===== src/rtl/uc_pila_pkg.sv =====
// Shared definitions for the uc_pila control unit: opcode map, ALU operation codes
// and the RUN/HALT state encoding.
package uc_pkg;

   localparam logic [5:0] OP_J    = 6'b001000;
   localparam logic [5:0] OP_JZ   = 6'b001001;
   localparam logic [5:0] OP_JNZ  = 6'b001010;
   localparam logic [5:0] OP_CALL = 6'b001011;
   localparam logic [5:0] OP_RET  = 6'b001100;
   localparam logic [5:0] OP_HALT = 6'b001111;

   // LI is 0000xx, ALU is 1xxxxx with the operation in opcode[4:2]
   localparam logic [3:0] OP_LI_PFX  = 4'b0000;
   localparam logic       OP_ALU_PFX = 1'b1;

   typedef enum logic [2:0] {
      ALU_A     = 3'b000,
      ALU_NOT_A = 3'b001,
      ALU_ADD   = 3'b010,
      ALU_SUB   = 3'b011,
      ALU_AND   = 3'b100,
      ALU_OR    = 3'b101,
      ALU_NEG_A = 3'b110,
      ALU_NEG_B = 3'b111
   } alu_op_e;

   typedef enum logic {
      ST_RUN  = 1'b0,
      ST_HALT = 1'b1
   } state_e;

   function automatic logic is_li(input logic [5:0] op);
      return op[5:2] == OP_LI_PFX;
   endfunction

   function automatic logic is_alu(input logic [5:0] op);
      return op[5] == OP_ALU_PFX;
   endfunction

endpackage


===== src/rtl/uc_pila_if.sv =====
// Bundle between the control unit and the datapath / program memory.
// master = datapath side, slave = control unit.
interface uc_pila_if #(
   parameter int PC_WIDTH = 10,
   parameter int DEPTH    = 8
);
   localparam int CW = $clog2(DEPTH) + 1;

   logic [5:0]          opcode;
   logic                z;
   logic [PC_WIDTH-1:0] pc_plus1;

   logic                s_inc;
   logic                s_inm;
   logic                we3;
   logic                wez;
   logic [2:0]          op_alu;
   logic                s_ret;
   logic                pc_en;
   logic [PC_WIDTH-1:0] ret_addr;
   logic [CW-1:0]       count;
   logic                halted;
   logic [1:0]          fault;

   modport master (
      output opcode, z, pc_plus1,
      input  s_inc, s_inm, we3, wez, op_alu, s_ret, pc_en,
      input  ret_addr, count, halted, fault
   );

   modport slave (
      input  opcode, z, pc_plus1,
      output s_inc, s_inm, we3, wez, op_alu, s_ret, pc_en,
      output ret_addr, count, halted, fault
   );

endinterface


===== src/rtl/uc_pila_ret.sv =====
// Return-address LIFO. Storage is not reset; only the occupancy counter is.
// Top reads as zero while empty.
module pila_ret #(
   parameter int W     = 10,
   parameter int DEPTH = 8,
   localparam int AW   = $clog2(DEPTH),
   localparam int CW   = AW + 1
) (
   input  logic          clk,
   input  logic          reset,
   input  logic          i_push,
   input  logic          i_pop,
   input  logic [W-1:0]  i_data,
   output logic          o_full,
   output logic          o_empty,
   output logic [W-1:0]  o_top,
   output logic [CW-1:0] o_count
);

   logic [W-1:0]  r_mem [DEPTH];
   logic [CW-1:0] r_count;
   logic [AW-1:0] w_wr_idx;
   logic [AW-1:0] w_top_idx;
   logic          w_do_push;
   logic          w_do_pop;

   assign o_full    = (r_count == CW'(DEPTH));
   assign o_empty   = (r_count == '0);
   assign w_do_push = i_push & ~o_full;
   assign w_do_pop  = i_pop & ~o_empty & ~i_push;

   // count wraps to 0 in the low bits when full, so top index lands on DEPTH-1
   assign w_wr_idx  = r_count[AW-1:0];
   assign w_top_idx = w_wr_idx - AW'(1);

   always_ff @(posedge clk or posedge reset) begin
      if (reset) begin
         r_count <= '0;
      end else if (w_do_push) begin
         r_count <= r_count + CW'(1);
      end else if (w_do_pop) begin
         r_count <= r_count - CW'(1);
      end
   end

   always_ff @(posedge clk) begin
      if (w_do_push) begin
         r_mem[w_wr_idx] <= i_data;
      end
   end

   assign o_top   = o_empty ? '0 : r_mem[w_top_idx];
   assign o_count = r_count;

endmodule


===== src/rtl/uc_pila.sv =====
// Single-cycle CPU control unit: opcode decode, CALL/RET via return stack, RUN/HALT FSM
// with sticky stack faults.
//   state   | meaning
//   ST_RUN  | decoding instructions, PC advances every cycle
//   ST_HALT | everything frozen until reset (HALT opcode or stack fault)
module uc_pila
   import uc_pkg::*;
#(
   parameter int PC_WIDTH = 10,
   parameter int DEPTH    = 8
) (
   input logic        clk,
   input logic        reset,
   uc_pila_if.slave   bus
);

   localparam int CW = $clog2(DEPTH) + 1;

   state_e              r_state;
   state_e              w_state_nxt;
   logic [1:0]          r_fault;
   logic [1:0]          w_fault_set;

   logic                w_s_inc;
   logic                w_s_inm;
   logic                w_we3;
   logic                w_wez;
   alu_op_e             w_op_alu;
   logic                w_s_ret;
   logic                w_pc_en;
   logic                w_push;
   logic                w_pop;
   logic                w_full;
   logic                w_empty;
   logic [PC_WIDTH-1:0] w_top;
   logic [CW-1:0]       w_count;

   pila_ret #(
      .W     (PC_WIDTH),
      .DEPTH (DEPTH)
   ) u_pila_ret (
      .clk     (clk),
      .reset   (reset),
      .i_push  (w_push),
      .i_pop   (w_pop),
      .i_data  (bus.pc_plus1),
      .o_full  (w_full),
      .o_empty (w_empty),
      .o_top   (w_top),
      .o_count (w_count)
   );

   always_ff @(posedge clk or posedge reset) begin
      if (reset) begin
         r_state <= ST_RUN;
         r_fault <= 2'b00;
      end else begin
         r_state <= w_state_nxt;
         r_fault <= r_fault | w_fault_set;
      end
   end

   always_comb begin
      w_state_nxt = r_state;
      w_fault_set = 2'b00;
      w_s_inc     = 1'b1;
      w_s_inm     = 1'b0;
      w_we3       = 1'b0;
      w_wez       = 1'b0;
      w_op_alu    = ALU_A;
      w_s_ret     = 1'b0;
      w_pc_en     = 1'b0;
      w_push      = 1'b0;
      w_pop       = 1'b0;

      case (r_state)
         ST_RUN: begin
            w_pc_en = 1'b1;
            if (is_alu(bus.opcode)) begin
               w_we3    = 1'b1;
               w_wez    = 1'b1;
               w_op_alu = alu_op_e'(bus.opcode[4:2]);
            end else if (is_li(bus.opcode)) begin
               w_s_inm = 1'b1;
               w_we3   = 1'b1;
            end else begin
               case (bus.opcode)
                  OP_J:   w_s_inc = 1'b0;
                  OP_JZ:  w_s_inc = ~bus.z;
                  OP_JNZ: w_s_inc = bus.z;
                  OP_CALL: begin
                     w_s_inc = 1'b0;
                     if (w_full) begin
                        w_pc_en        = 1'b0;
                        w_fault_set[1] = 1'b1;
                        w_state_nxt    = ST_HALT;
                     end else begin
                        w_push = 1'b1;
                     end
                  end
                  OP_RET: begin
                     w_s_inc = 1'b0;
                     if (w_empty) begin
                        w_pc_en        = 1'b0;
                        w_fault_set[0] = 1'b1;
                        w_state_nxt    = ST_HALT;
                     end else begin
                        w_s_ret = 1'b1;
                        w_pop   = 1'b1;
                     end
                  end
                  OP_HALT: w_state_nxt = ST_HALT;
                  default: ;
               endcase
            end
         end
         ST_HALT: ;
         default: w_state_nxt = ST_RUN;
      endcase
   end

   assign bus.s_inc    = w_s_inc;
   assign bus.s_inm    = w_s_inm;
   assign bus.we3      = w_we3;
   assign bus.wez      = w_wez;
   assign bus.op_alu   = w_op_alu;
   assign bus.s_ret    = w_s_ret;
   assign bus.pc_en    = w_pc_en;
   assign bus.ret_addr = w_top;
   assign bus.count    = w_count;
   assign bus.halted   = (r_state == ST_HALT);
   assign bus.fault    = r_fault;

endmodule


===== src/flat_wrapper.sv =====
// flat-port wrapper written by rule: the top's interface ports become plain ports
module uc_pila_flat import uc_pkg::*;
#(
   parameter int PC_WIDTH = 10,
   parameter int DEPTH    = 8
)
  (clk, reset, bus_opcode, bus_z, bus_pc_plus1, bus_s_inc, bus_s_inm, bus_we3, bus_wez, bus_op_alu, bus_s_ret, bus_pc_en, bus_ret_addr, bus_count, bus_halted, bus_fault);
  uc_pila_if #(.PC_WIDTH(PC_WIDTH), .DEPTH(DEPTH)) bus_i ();
  input logic clk;
  input logic reset;
  input wire logic [$bits(bus_i.opcode)-1:0] bus_opcode;
  input wire logic [$bits(bus_i.z)-1:0] bus_z;
  input wire logic [$bits(bus_i.pc_plus1)-1:0] bus_pc_plus1;
  output wire logic [$bits(bus_i.s_inc)-1:0] bus_s_inc;
  output wire logic [$bits(bus_i.s_inm)-1:0] bus_s_inm;
  output wire logic [$bits(bus_i.we3)-1:0] bus_we3;
  output wire logic [$bits(bus_i.wez)-1:0] bus_wez;
  output wire logic [$bits(bus_i.op_alu)-1:0] bus_op_alu;
  output wire logic [$bits(bus_i.s_ret)-1:0] bus_s_ret;
  output wire logic [$bits(bus_i.pc_en)-1:0] bus_pc_en;
  output wire logic [$bits(bus_i.ret_addr)-1:0] bus_ret_addr;
  output wire logic [$bits(bus_i.count)-1:0] bus_count;
  output wire logic [$bits(bus_i.halted)-1:0] bus_halted;
  output wire logic [$bits(bus_i.fault)-1:0] bus_fault;
  assign bus_i.opcode = bus_opcode;
  assign bus_i.z = bus_z;
  assign bus_i.pc_plus1 = bus_pc_plus1;
  assign bus_s_inc = bus_i.s_inc;
  assign bus_s_inm = bus_i.s_inm;
  assign bus_we3 = bus_i.we3;
  assign bus_wez = bus_i.wez;
  assign bus_op_alu = bus_i.op_alu;
  assign bus_s_ret = bus_i.s_ret;
  assign bus_pc_en = bus_i.pc_en;
  assign bus_ret_addr = bus_i.ret_addr;
  assign bus_count = bus_i.count;
  assign bus_halted = bus_i.halted;
  assign bus_fault = bus_i.fault;
  uc_pila #(.PC_WIDTH(PC_WIDTH), .DEPTH(DEPTH)) u_core (.clk(clk), .reset(reset), .bus(bus_i));
endmodule

===== config.mk =====
export PLATFORM = asap7
export DESIGN_NAME = uc_pila_flat
export DESIGN_NICKNAME = d
export VERILOG_FILES = /design/src/rtl/uc_pila_pkg.sv /design/src/rtl/uc_pila_if.sv /design/src/rtl/uc_pila_ret.sv /design/src/rtl/uc_pila.sv /design/src/flat_wrapper.sv
export SDC_FILE = /design/constraint.sdc
export NUM_CORES = 1
export LEC_CHECK = 0
export BUFFER_PORTS_ARGS = -buffer_cell BUFx2_ASAP7_75t_R
export CAP_MARGIN = 30
export CORE_ASPECT_RATIO = 1.2
export CORE_UTILIZATION = 41
export CORNER = BC
export CTS_CLUSTER_SIZE = 40
export DETAILED_ROUTE_END_ITERATION = 10
export HOLD_SLACK_MARGIN = 3.0
export SLEW_MARGIN = 15
export SYNTH_ARGS = -nofsm -noshare
export SYNTH_HDL_FRONTEND = slang
export SYNTH_SLANG_ARGS = --single-unit

===== constraint.sdc =====
# times in ps, capacitances in fF
create_clock -name clk -period 250 [get_ports clk]
set_input_delay 50 -clock clk [delete_from_list [all_inputs] [get_ports clk]]
set_output_delay 50 -clock clk [all_outputs]
set_load 2 [all_outputs]

======== After elaboration in Yosys (flattened, before gate mapping) ========
Memory sizes are Yosys's and may differ from the RTL's.
Cells that the tools add are included.
operators by class
  add/sub/neg operators ................... 3
  multiply operators ...................... 0
  divide/modulo/power cells ............... 0
  $lt $le $gt $ge ......................... 0
  equality and inequality tests ........... 7
  shift-type cells ........................ 0
  muxes and demuxes ....................... 43
  bitwise gates (word level) .............. 8
  reductions and logical operators ........ 4
operators with widths
  operator                                                                count
  6-bit by 4-bit equality test with 1-bit output (second input constant)  6
  1-bit two-way mux                                                       32
  10-bit two-way mux                                                      1
  4-bit logical NOT                                                       2
  4-bit two-way mux                                                       2
  2-bit two-way mux                                                       3
  3-bit two-way mux                                                       2
  1-bit case mux with 3 select lines                                      2
  4-bit by 1-bit adder with 4-bit output (second input constant)          1
  4-bit equality test (second input constant)                             1
  1-bit inverter                                                          4
  4-bit by 1-bit subtractor with 4-bit output (second input constant)     1
  1-bit bitwise AND                                                       3
  3-bit OR reduction                                                      1
  3-bit by 1-bit subtractor with 3-bit output (second input constant)     1
  2-bit OR                                                                1
  1-bit case mux with 2 select lines                                      1
  2-bit nonzero test                                                      1
storage, ports and cells
  flip-flop bits (word level) ............. 7
  bits in latches ......................... 0
  memory bits (writable) .................. 80
  memory bits (read-only) ................. 0
  output and inout bits ................... 26
  logic and storage cells ................. 69
  memories kept ........................... 1
memories
  memory                   words  width  read ports  clocked after Yosys merged registers in  write ports  RTL line           source
  u_core.u_pila_ret.r_mem  8      10     1           0                                        1            uc_pila_ret.sv:20  logic [W-1:0] r_mem [DEPTH];

======== Depth between registers and ports, before layout ========
Gate-level depths: netlist (run 1).
  word-level depth ........................ 10
  depth in mapped cells ................... 7
  mapped depth without buffers ............ 5

======== Cells and area by module ========
From an unflattened synthesis (run 1), not the netlist that was laid out.
unflattened totals
  cells, all modules ...................... 484
  area total of the unflattened synthesis .. 63.904 um2
modules (own cells, without submodules)
  module    instances  cells each  area an instance (um2)  seq. area each (um2)
  pila_ret  1          444         59.341                  24.844
  uc_pila   1          40          4.564                   1.137

======== Worst setup path before layout (run 1) ========
Ideal clock, no wire load.
  path kind ............................... register to output
  from .................................... reg u_core.u_pila_ret.r_count[0], in the netlist u_core.u_pila_ret.o_count[0]
  to ...................................... out bus_ret_addr[0]
  arrival ................................. 156.1 ps
  slack ................................... 43.9 ps
  stages on the path, launching flop included .. 6
  path buffers ............................ 1
  cell sequence ........................... DFFASRHQNx1 -> BUFx2 -> AND2x2 -> XNOR2x2 -> OR3x1 -> AND3x1
between the ends
  word-level cells in the longest chain between the ends .. 3
RTL lines
  what                                         RTL line            source
  start, declared                              uc_pila_ret.sv:21   logic [CW-1:0] r_count;
  start signal, assigned                       uc_pila_ret.sv:40   r_count <= r_count + CW'(1);
  start signal, assigned                       uc_pila_ret.sv:42   r_count <= r_count - CW'(1);
  3-bit by 1-bit subtractor with 3-bit output  uc_pila_ret.sv:34   assign w_top_idx = w_wr_idx - AW'(1);
  memory read 8 x 10 bit                       n/a
  10-bit two-way mux *                         uc_pila_ret.sv:52   assign o_top = o_empty ? '0 : r_mem[w_top_idx];
  end, declared                                flat_wrapper.sv:21  output wire logic [$bits(bus_i.ret_addr)-1:0] bus_ret_addr;
Mark *: on every way between the ends. The rest lies on a longest branch, timed or not.

======== Final worst setup path (run 1) ========
  from .................................... reg u_core.u_pila_ret.r_count[1], in the netlist u_core.u_pila_ret.o_count[1]
  to ...................................... out bus_ret_addr[1]
Same word-level chain as after synthesis.

==> results of run 1 <==
-- worst paths after layout --
path	to	slack, ps	cells past startpoint
max in group asynchronous	u_core.u_pila_ret.o_count[0]$_DFFE_PP0P_	233	2
min in group clk	u_core.u_pila_ret.r_mem[5][3]$_DFFE_PP_	23	2
max reg2reg	u_core.u_pila_ret.r_mem[0][9]$_DFFE_PP_	31	7
min reg2reg	u_core.u_pila_ret.r_mem[7][2]$_DFFE_PP_	35	1
max	bus_ret_addr[1]	-30	7
min	u_core.u_pila_ret.o_count[3]$_DFFE_PP0P_	6	2
-- cells in the mapped netlist --
cell type / instances
OR5x1: 3
BUFx3: 11
NOR2x1: 14
OR2x2: 3
AND3x4: 1
AO32x1: 1
OA22x2: 1
NAND2x1: 114
NAND3x1: 1
AOI21x1: 1
OR4x1: 6
OA211x2: 41
OAI21x1: 14
INVx1: 53
BUFx4f: 1
AND2x2: 8
DFFHQNx1: 80
AO21x1: 14
BUFx2: 31
AND5x1: 3
XNOR2x2: 5
TIEHIx1: 1
AND5x2: 1
OA21x2: 60
DFFASRHQNx1: 7
OR3x1: 20
AND3x1: 14
BUFx6f: 2
AND4x1: 5
-- per-stage QoR --
step / util [%] / cells / setup slack, ps / total power (W) / setup TNS (ps)
after floorplan: - / 522 / 43.9 / 0.000558 / 0
after global placement: 45.2 / 642 / 16.3 / 0.000566 / 0
after detailed placement: 45.2 / 642 / 16.0 / 0.000566 / 0
after CTS: 47.5 / 666 / -28.9 / 0.000898 / -255
after global routing: 47.6 / 666 / -35.9 / 0.000915 / -347
final: 47.6 / 666 / -29.9 / 0.000895 / -268
-- final cells by class --
class | count | area, um2 | share of cell area (%)
clock buffer | 13 | 1.66 | 2.27
clock inverter | 2 | 0.146 | 0.199
inverter | 53 | 2.33 | 3.19
multi-input combinational | 332 | 33.3 | 45.4
sequential | 87 | 26.0 | 35.5
tap | 100 | 2.92 | 3.98
tie | 7 | 0.306 | 0.418
timing repair buffer | 72 | 6.60 | 9.02
-- state kept, by name, summed over array words and instances, names as in the netlist --
name and cells:
u_core.bus.fault 2, u_core.bus.halted 1, u_core.u_pila_ret.o_count 4, u_core.u_pila_ret.r_mem 80
-- power by group --
part	total, W	internal (W)	switching, W
registers	0.000514	0.000513	0.00000172
logic	0.0000309	0.0000121	0.0000188
clock network	0.000350	0.000168	0.000182
-- what timing repair did --
action,CTS,global route
setup buffers,6,0
gates resized for setup,23,2
cloned,3,0
setup endpoints to repair,11,11
pin swaps,16,10
-- per-layer routing --
| layer | vias to the layer above | share of wire, % | track usage (%) |
|---|---|---|---|
| M7 | - | 0 | 0 |
| M6 | 0 | 0 | 0 |
| M5 | 0 | 1.5 | 2.30 |
| M4 | 16 | 8.7 | 2.52 |
| M3 | 194 | 47 | 15.7 |
| M2 | 2429 | 43 | 20.0 |
| M1 | 1790 | - | - |
-- kinds of logic (layout without fill, tap and decap cells) --
family                    after synthesis  count (layout)  share of synthesized area, %
AOI/OAI and AO/OA                     132             132                          21.9
buffers and inverters                  98             140                          9.22
other                                   1               7                        0.0678
and+or+nand+nor                       193             193                          27.3
DFF                                    87              87                          40.3
xor gates and xnor gates                5               7                          1.24
==> run summary, run 1 <==
outcome - finished, violations left
failing checks - negative setup slack
cell area after layout - 73.2 um2
Synth Cell Area - 64.5 um2
DRT iter0 DRCs - 94
clock sink count - 87
# IOs - 45
Mean Syn Cell Area - 0.125 um2
DIE WIDTH - 13.5 um
Startpoint Class - flop
vias in the first global route - 4145
Overall Global Routing Usage - 8.30%
M2 wire length - 598 um
# nets final - 581
Vias - 4429
CP max-delay cell - DFFASRHQNx1
crit-path leading delay family - buffers and inverters
most common cell after layout, fill and taps aside - NAND2x1
fin crit period - 280 ps
Critical Path Source - u_core.u_pila_ret.o_count[1]$_DFFE_PP0P_
Via-to-Cell Ratio - 6.65
Worst EP arrival - 230 ps
pwr dens - 12200 nW/um2
share of Yosys cell area claimed by the top area cell type - 36.2%
TritonRoute pass-1 iters - 5
root buffer cell - BUFx4
IO buf count - 44
skew final - 3.86 ps
total wire length after detailed routing - 1390 um
Buf/Inv on CP - 3
reg2reg start - u_core.u_pila_ret.o_count[0]$_DFFE_PP0P_
Cell Chain, Critical Path - BUFx6f > BUFx12f > NAND2x1 > OA211x2 > OR3x1 > AND3x1 > BUFx3
Final setup viols - 10
Worst path max stage delay - 44 ps
Syn. warnings - 1
final hold violations - 0
diode count - 0
Worst Path Required - 200 ps
Max Cap Viol - 0
top post-synthesis cells by area - DFFHQNx1, NAND2x1, OA21x2
Fillers - 831
hold_ws - 5.83 ps
worst-path fanout max - 21
GPL Wtd Cong - 0.536
post-synthesis sequential area ratio - 40.3%
critical path class - reg -> out
TritonCTS clock tree - done
first-pass GRT wire length - 2180 um
largest net degree at the start of global routing - 25
Placement Cell Area - 69.5 um2
worst-margin pin slew - 78.7 ps
slew margin rel. - 75.4%
Yosys cell types - 29
# rows - 50
final slew viol count - 0
global route overflow - 0
Synth area leader - DFFHQNx1
cts bufs inserted - 9
Clock Pin Slew Worst Setup and Hold Paths - 20 ps
Post-Synthesis Cells - 516
share of cells above drive strength 1 - 37.6%
Hold-fix buffers, CTS - 0
Seq cells post-synth - 87
H-tree Lvls - 3
Detail Route Antenna Nets - 0
Die ar. - 212 um2
wire length on M4 - 121 um
LEAKAGE - 55.5 nW
RSZ-0062 raised after global routing - true
fin crit share - 112%
Final WS setup - -29.9 ps
drt drc - 0
Skew-Pair Late Insertion Delay - 49 ps
DP HPWL - 919 um
Layout Area Growth over Synthesis - 13.4%
WL M3 - 647 um
initial cell density of the core - 42.0%
DR WL/cell - 2.09 um
Die Span Y - 15.7 um
deepest clock path buffer count - 2
critical path capture point type - output port
maximum clock frequency - 3.57 GHz
most frequent cells in the layout - NAND2x1, DFFHQNx1, OA21x2
Core ar. - 154 um2
min-delay worst type - in -> async
Peak VDD IR - 3540 uV
(Power assumes the default switching activity.)
==> run 2: changes to the inputs <==
--- a/config.mk
+++ b/config.mk
@@ -8,11 +8,13 @@
 export BUFFER_PORTS_ARGS = -buffer_cell BUFx2_ASAP7_75t_R
 export CAP_MARGIN = 30
 export CORE_ASPECT_RATIO = 1.2
+export CORE_MARGIN = 2.5
 export CORE_UTILIZATION = 41
 export CORNER = BC
 export CTS_CLUSTER_SIZE = 40
 export DETAILED_ROUTE_END_ITERATION = 10
 export HOLD_SLACK_MARGIN = 3.0
+export SKIP_CTS_REPAIR_TIMING = 1
 export SLEW_MARGIN = 15
 export SYNTH_ARGS = -nofsm -noshare
 export SYNTH_HDL_FRONTEND = slang
==> run summary, run 2 (synthesized netlist as in run 1, its figures left out) <==
outcome - finished, violations left
failing checks - negative setup slack
IO buf count - 44
initial cell density of the core - 42.0%
clock sink count - 87
flop-to-flop setup slack - 28 ps
Internal Power - 0.000713 W
DP HPWL - 989 um
first-pass GRT wire length - 2130 um
final hold violations - 0
Die ar. - 308 um2
pwr dens - 12400 nW/um2
placed insts - 643
# nets final - 584
hold_ws - 7.52 ps
Die Span Y - 18.7 um
Startpoint Class - flop
# rows - 50
diode count - 0
global route overflow - 0
LEAKAGE - 55.8 nW
Core ar. - 154 um2
share of cells above drive strength 1 - 37.2%
Via-to-Cell Ratio - 6.75
setup tns final - -246 ps
cts bufs inserted - 9
TritonRoute pass-1 iters - 4
largest net degree at the start of global routing - 33
# IOs - 45
largest reg by FF count - u_core.u_pila_ret.r_mem
Critical R2R Capture - u_core.u_pila_ret.r_mem[7][1]$_DFFE_PP_
final slew viol count - 0
Sw Share - 21.9%
Worst EP arrival - 226 ps
Worst Setup EP - bus_ret_addr[7]
Seq pwr share - 56.3%
FF-to-FF path depth - 7
Gate power share - 3.4%
worst-path fanout max - 14
worst-margin pin slew - 74.4 ps
final core utilization - 47.8%
vias in the first global route - 4019
fin crit share - 110%
CP max-delay cell - DFFASRHQNx1
slew margin rel. - 76.7%
Final WS setup - -25.6 ps
most frequent cells in the layout - NAND2x1, DFFHQNx1, OA21x2
Final setup viols - 11
fin cells - 670
Max Cap Viol - 0
Layout Area Growth over Synthesis - 14.0%
drt drc - 0
GPL Wtd Cong - 0.554
DR WL/cell - 2.16 um
min-delay worst type - in -> async
TritonCTS clock tree - done
DIE WIDTH - 16.5 um
total wire length after detailed routing - 1440 um
root buffer cell - BUFx4
Critical Path Source - u_core.u_pila_ret.o_count[1]$_DFFE_PP0P_
max reg flops - 80
maximum clock frequency - 3.63 GHz
RSZ-0062 raised after global routing - true
Peak VDD IR - 3330 uV
Net Sw Power - 0.000200 W
Fillers - 782
reg2reg start - u_core.u_pila_ret.o_count[1]$_DFFE_PP0P_
fin crit period - 276 ps
DRT iter0 DRCs - 82
critical path capture point type - output port
Detail Route Antenna Nets - 0
H-tree Lvls - 3
Overall Global Routing Usage - 5.52%
critical path class - reg -> out
most common cell after layout, fill and taps aside - NAND2x1
Vias - 4524
Worst Path Required - 200 ps
Skew-Pair Late Insertion Delay - 48 ps
Cell Chain, Critical Path - BUFx6f > BUFx12f > NAND2x1 > OA211x2 > OR3x1 > AND3x1 > BUFx2
skew final - 3.01 ps
Power, Total - 0.000913 W
clock share of power - 40.2%
deepest clock path buffer count - 2
Clock Pin Slew Worst Setup and Hold Paths - 19 ps
Worst path max stage delay - 44 ps
run 2: cell types whose count changed in the layout (fill, tap and decap cells not counted):
cell	previous run	this run
NAND2x1	109	113
BUFx6f	10	8
BUFx3	22	21
BUFx2	37	42
BUFx12f	1	3
INVx3	2	1
NAND2x2	5	1
BUFx4f	4	3
BUFx12	0	1
INVx1	52	53
run 2: routing by layer:
layer,wire length [um],GRT usage [%]
M4,174,2.17
M5,23,1.41
M6,0,0
M3,653,9.99
M2,592,13.4
M7,0,0
run 2: per-stage QoR:
stage / setup WS, ps / cell area [um2]
detailed placement: 12.2 / 69.6
global placement: 12.7 / 69.6
finish: -25.6 / 73.6
CTS: -43.7 / 71.5
global route: -32.0 / 73.6
floorplan: 43.9 / 64.8
run 2: layout make-up:
class | count | area, um2 | area share (%)
multi-input cells | 332 | 33.0 | 44.9
inverters | 53 | 2.33 | 3.17
well taps | 100 | 2.92 | 3.96
clock buffers | 14 | 1.85 | 2.52
flip-flops and latches | 87 | 26.0 | 35.3
clock inverters | 2 | 0.117 | 0.159
repair buffers | 75 | 7.04 | 9.57
tie cells | 7 | 0.306 | 0.416
run 2: critical path, delay by kind of cell (launching register included):
kind | cells | cell delay (ps)
flip-flops | 1 | 44
buffers and inverters | 3 | 52
AO/OA/AOI/OAI | 1 | 26
AND/OR/NAND/NOR | 3 | 44
run 2: how the worst min path moves through the flow:
stage | cells after the start | slack [ps] | endpoint
floorplan | 1 | 34 | u_core.u_pila_ret.r_mem[7][0]$_DFFE_PP_
global placement | 1 | 35 | u_core.u_pila_ret.r_mem[7][6]$_DFFE_PP_
detailed placement | 1 | 35 | u_core.u_pila_ret.r_mem[7][0]$_DFFE_PP_
CTS | 2 | 6 | u_core.bus.halted$_DFF_PP0_
global route | 2 | 6 | u_core.bus.halted$_DFF_PP0_
finish | 2 | 8 | u_core.bus.fault[1]$_DFF_PP0_
run 2: power by group through the flow:
| stage | sequential, W | clock, W | combinational, W |
|---|---|---|---|
| floorplan | 0.000535 | 0 | 0.0000231 |
| global placement | 0.000535 | 0 | 0.0000313 |
| detailed placement | 0.000535 | 0 | 0.0000313 |
| CTS | 0.000515 | 0.000372 | 0.0000315 |
| global route | 0.000514 | 0.000386 | 0.0000332 |
| finish | 0.000514 | 0.000367 | 0.0000313 |
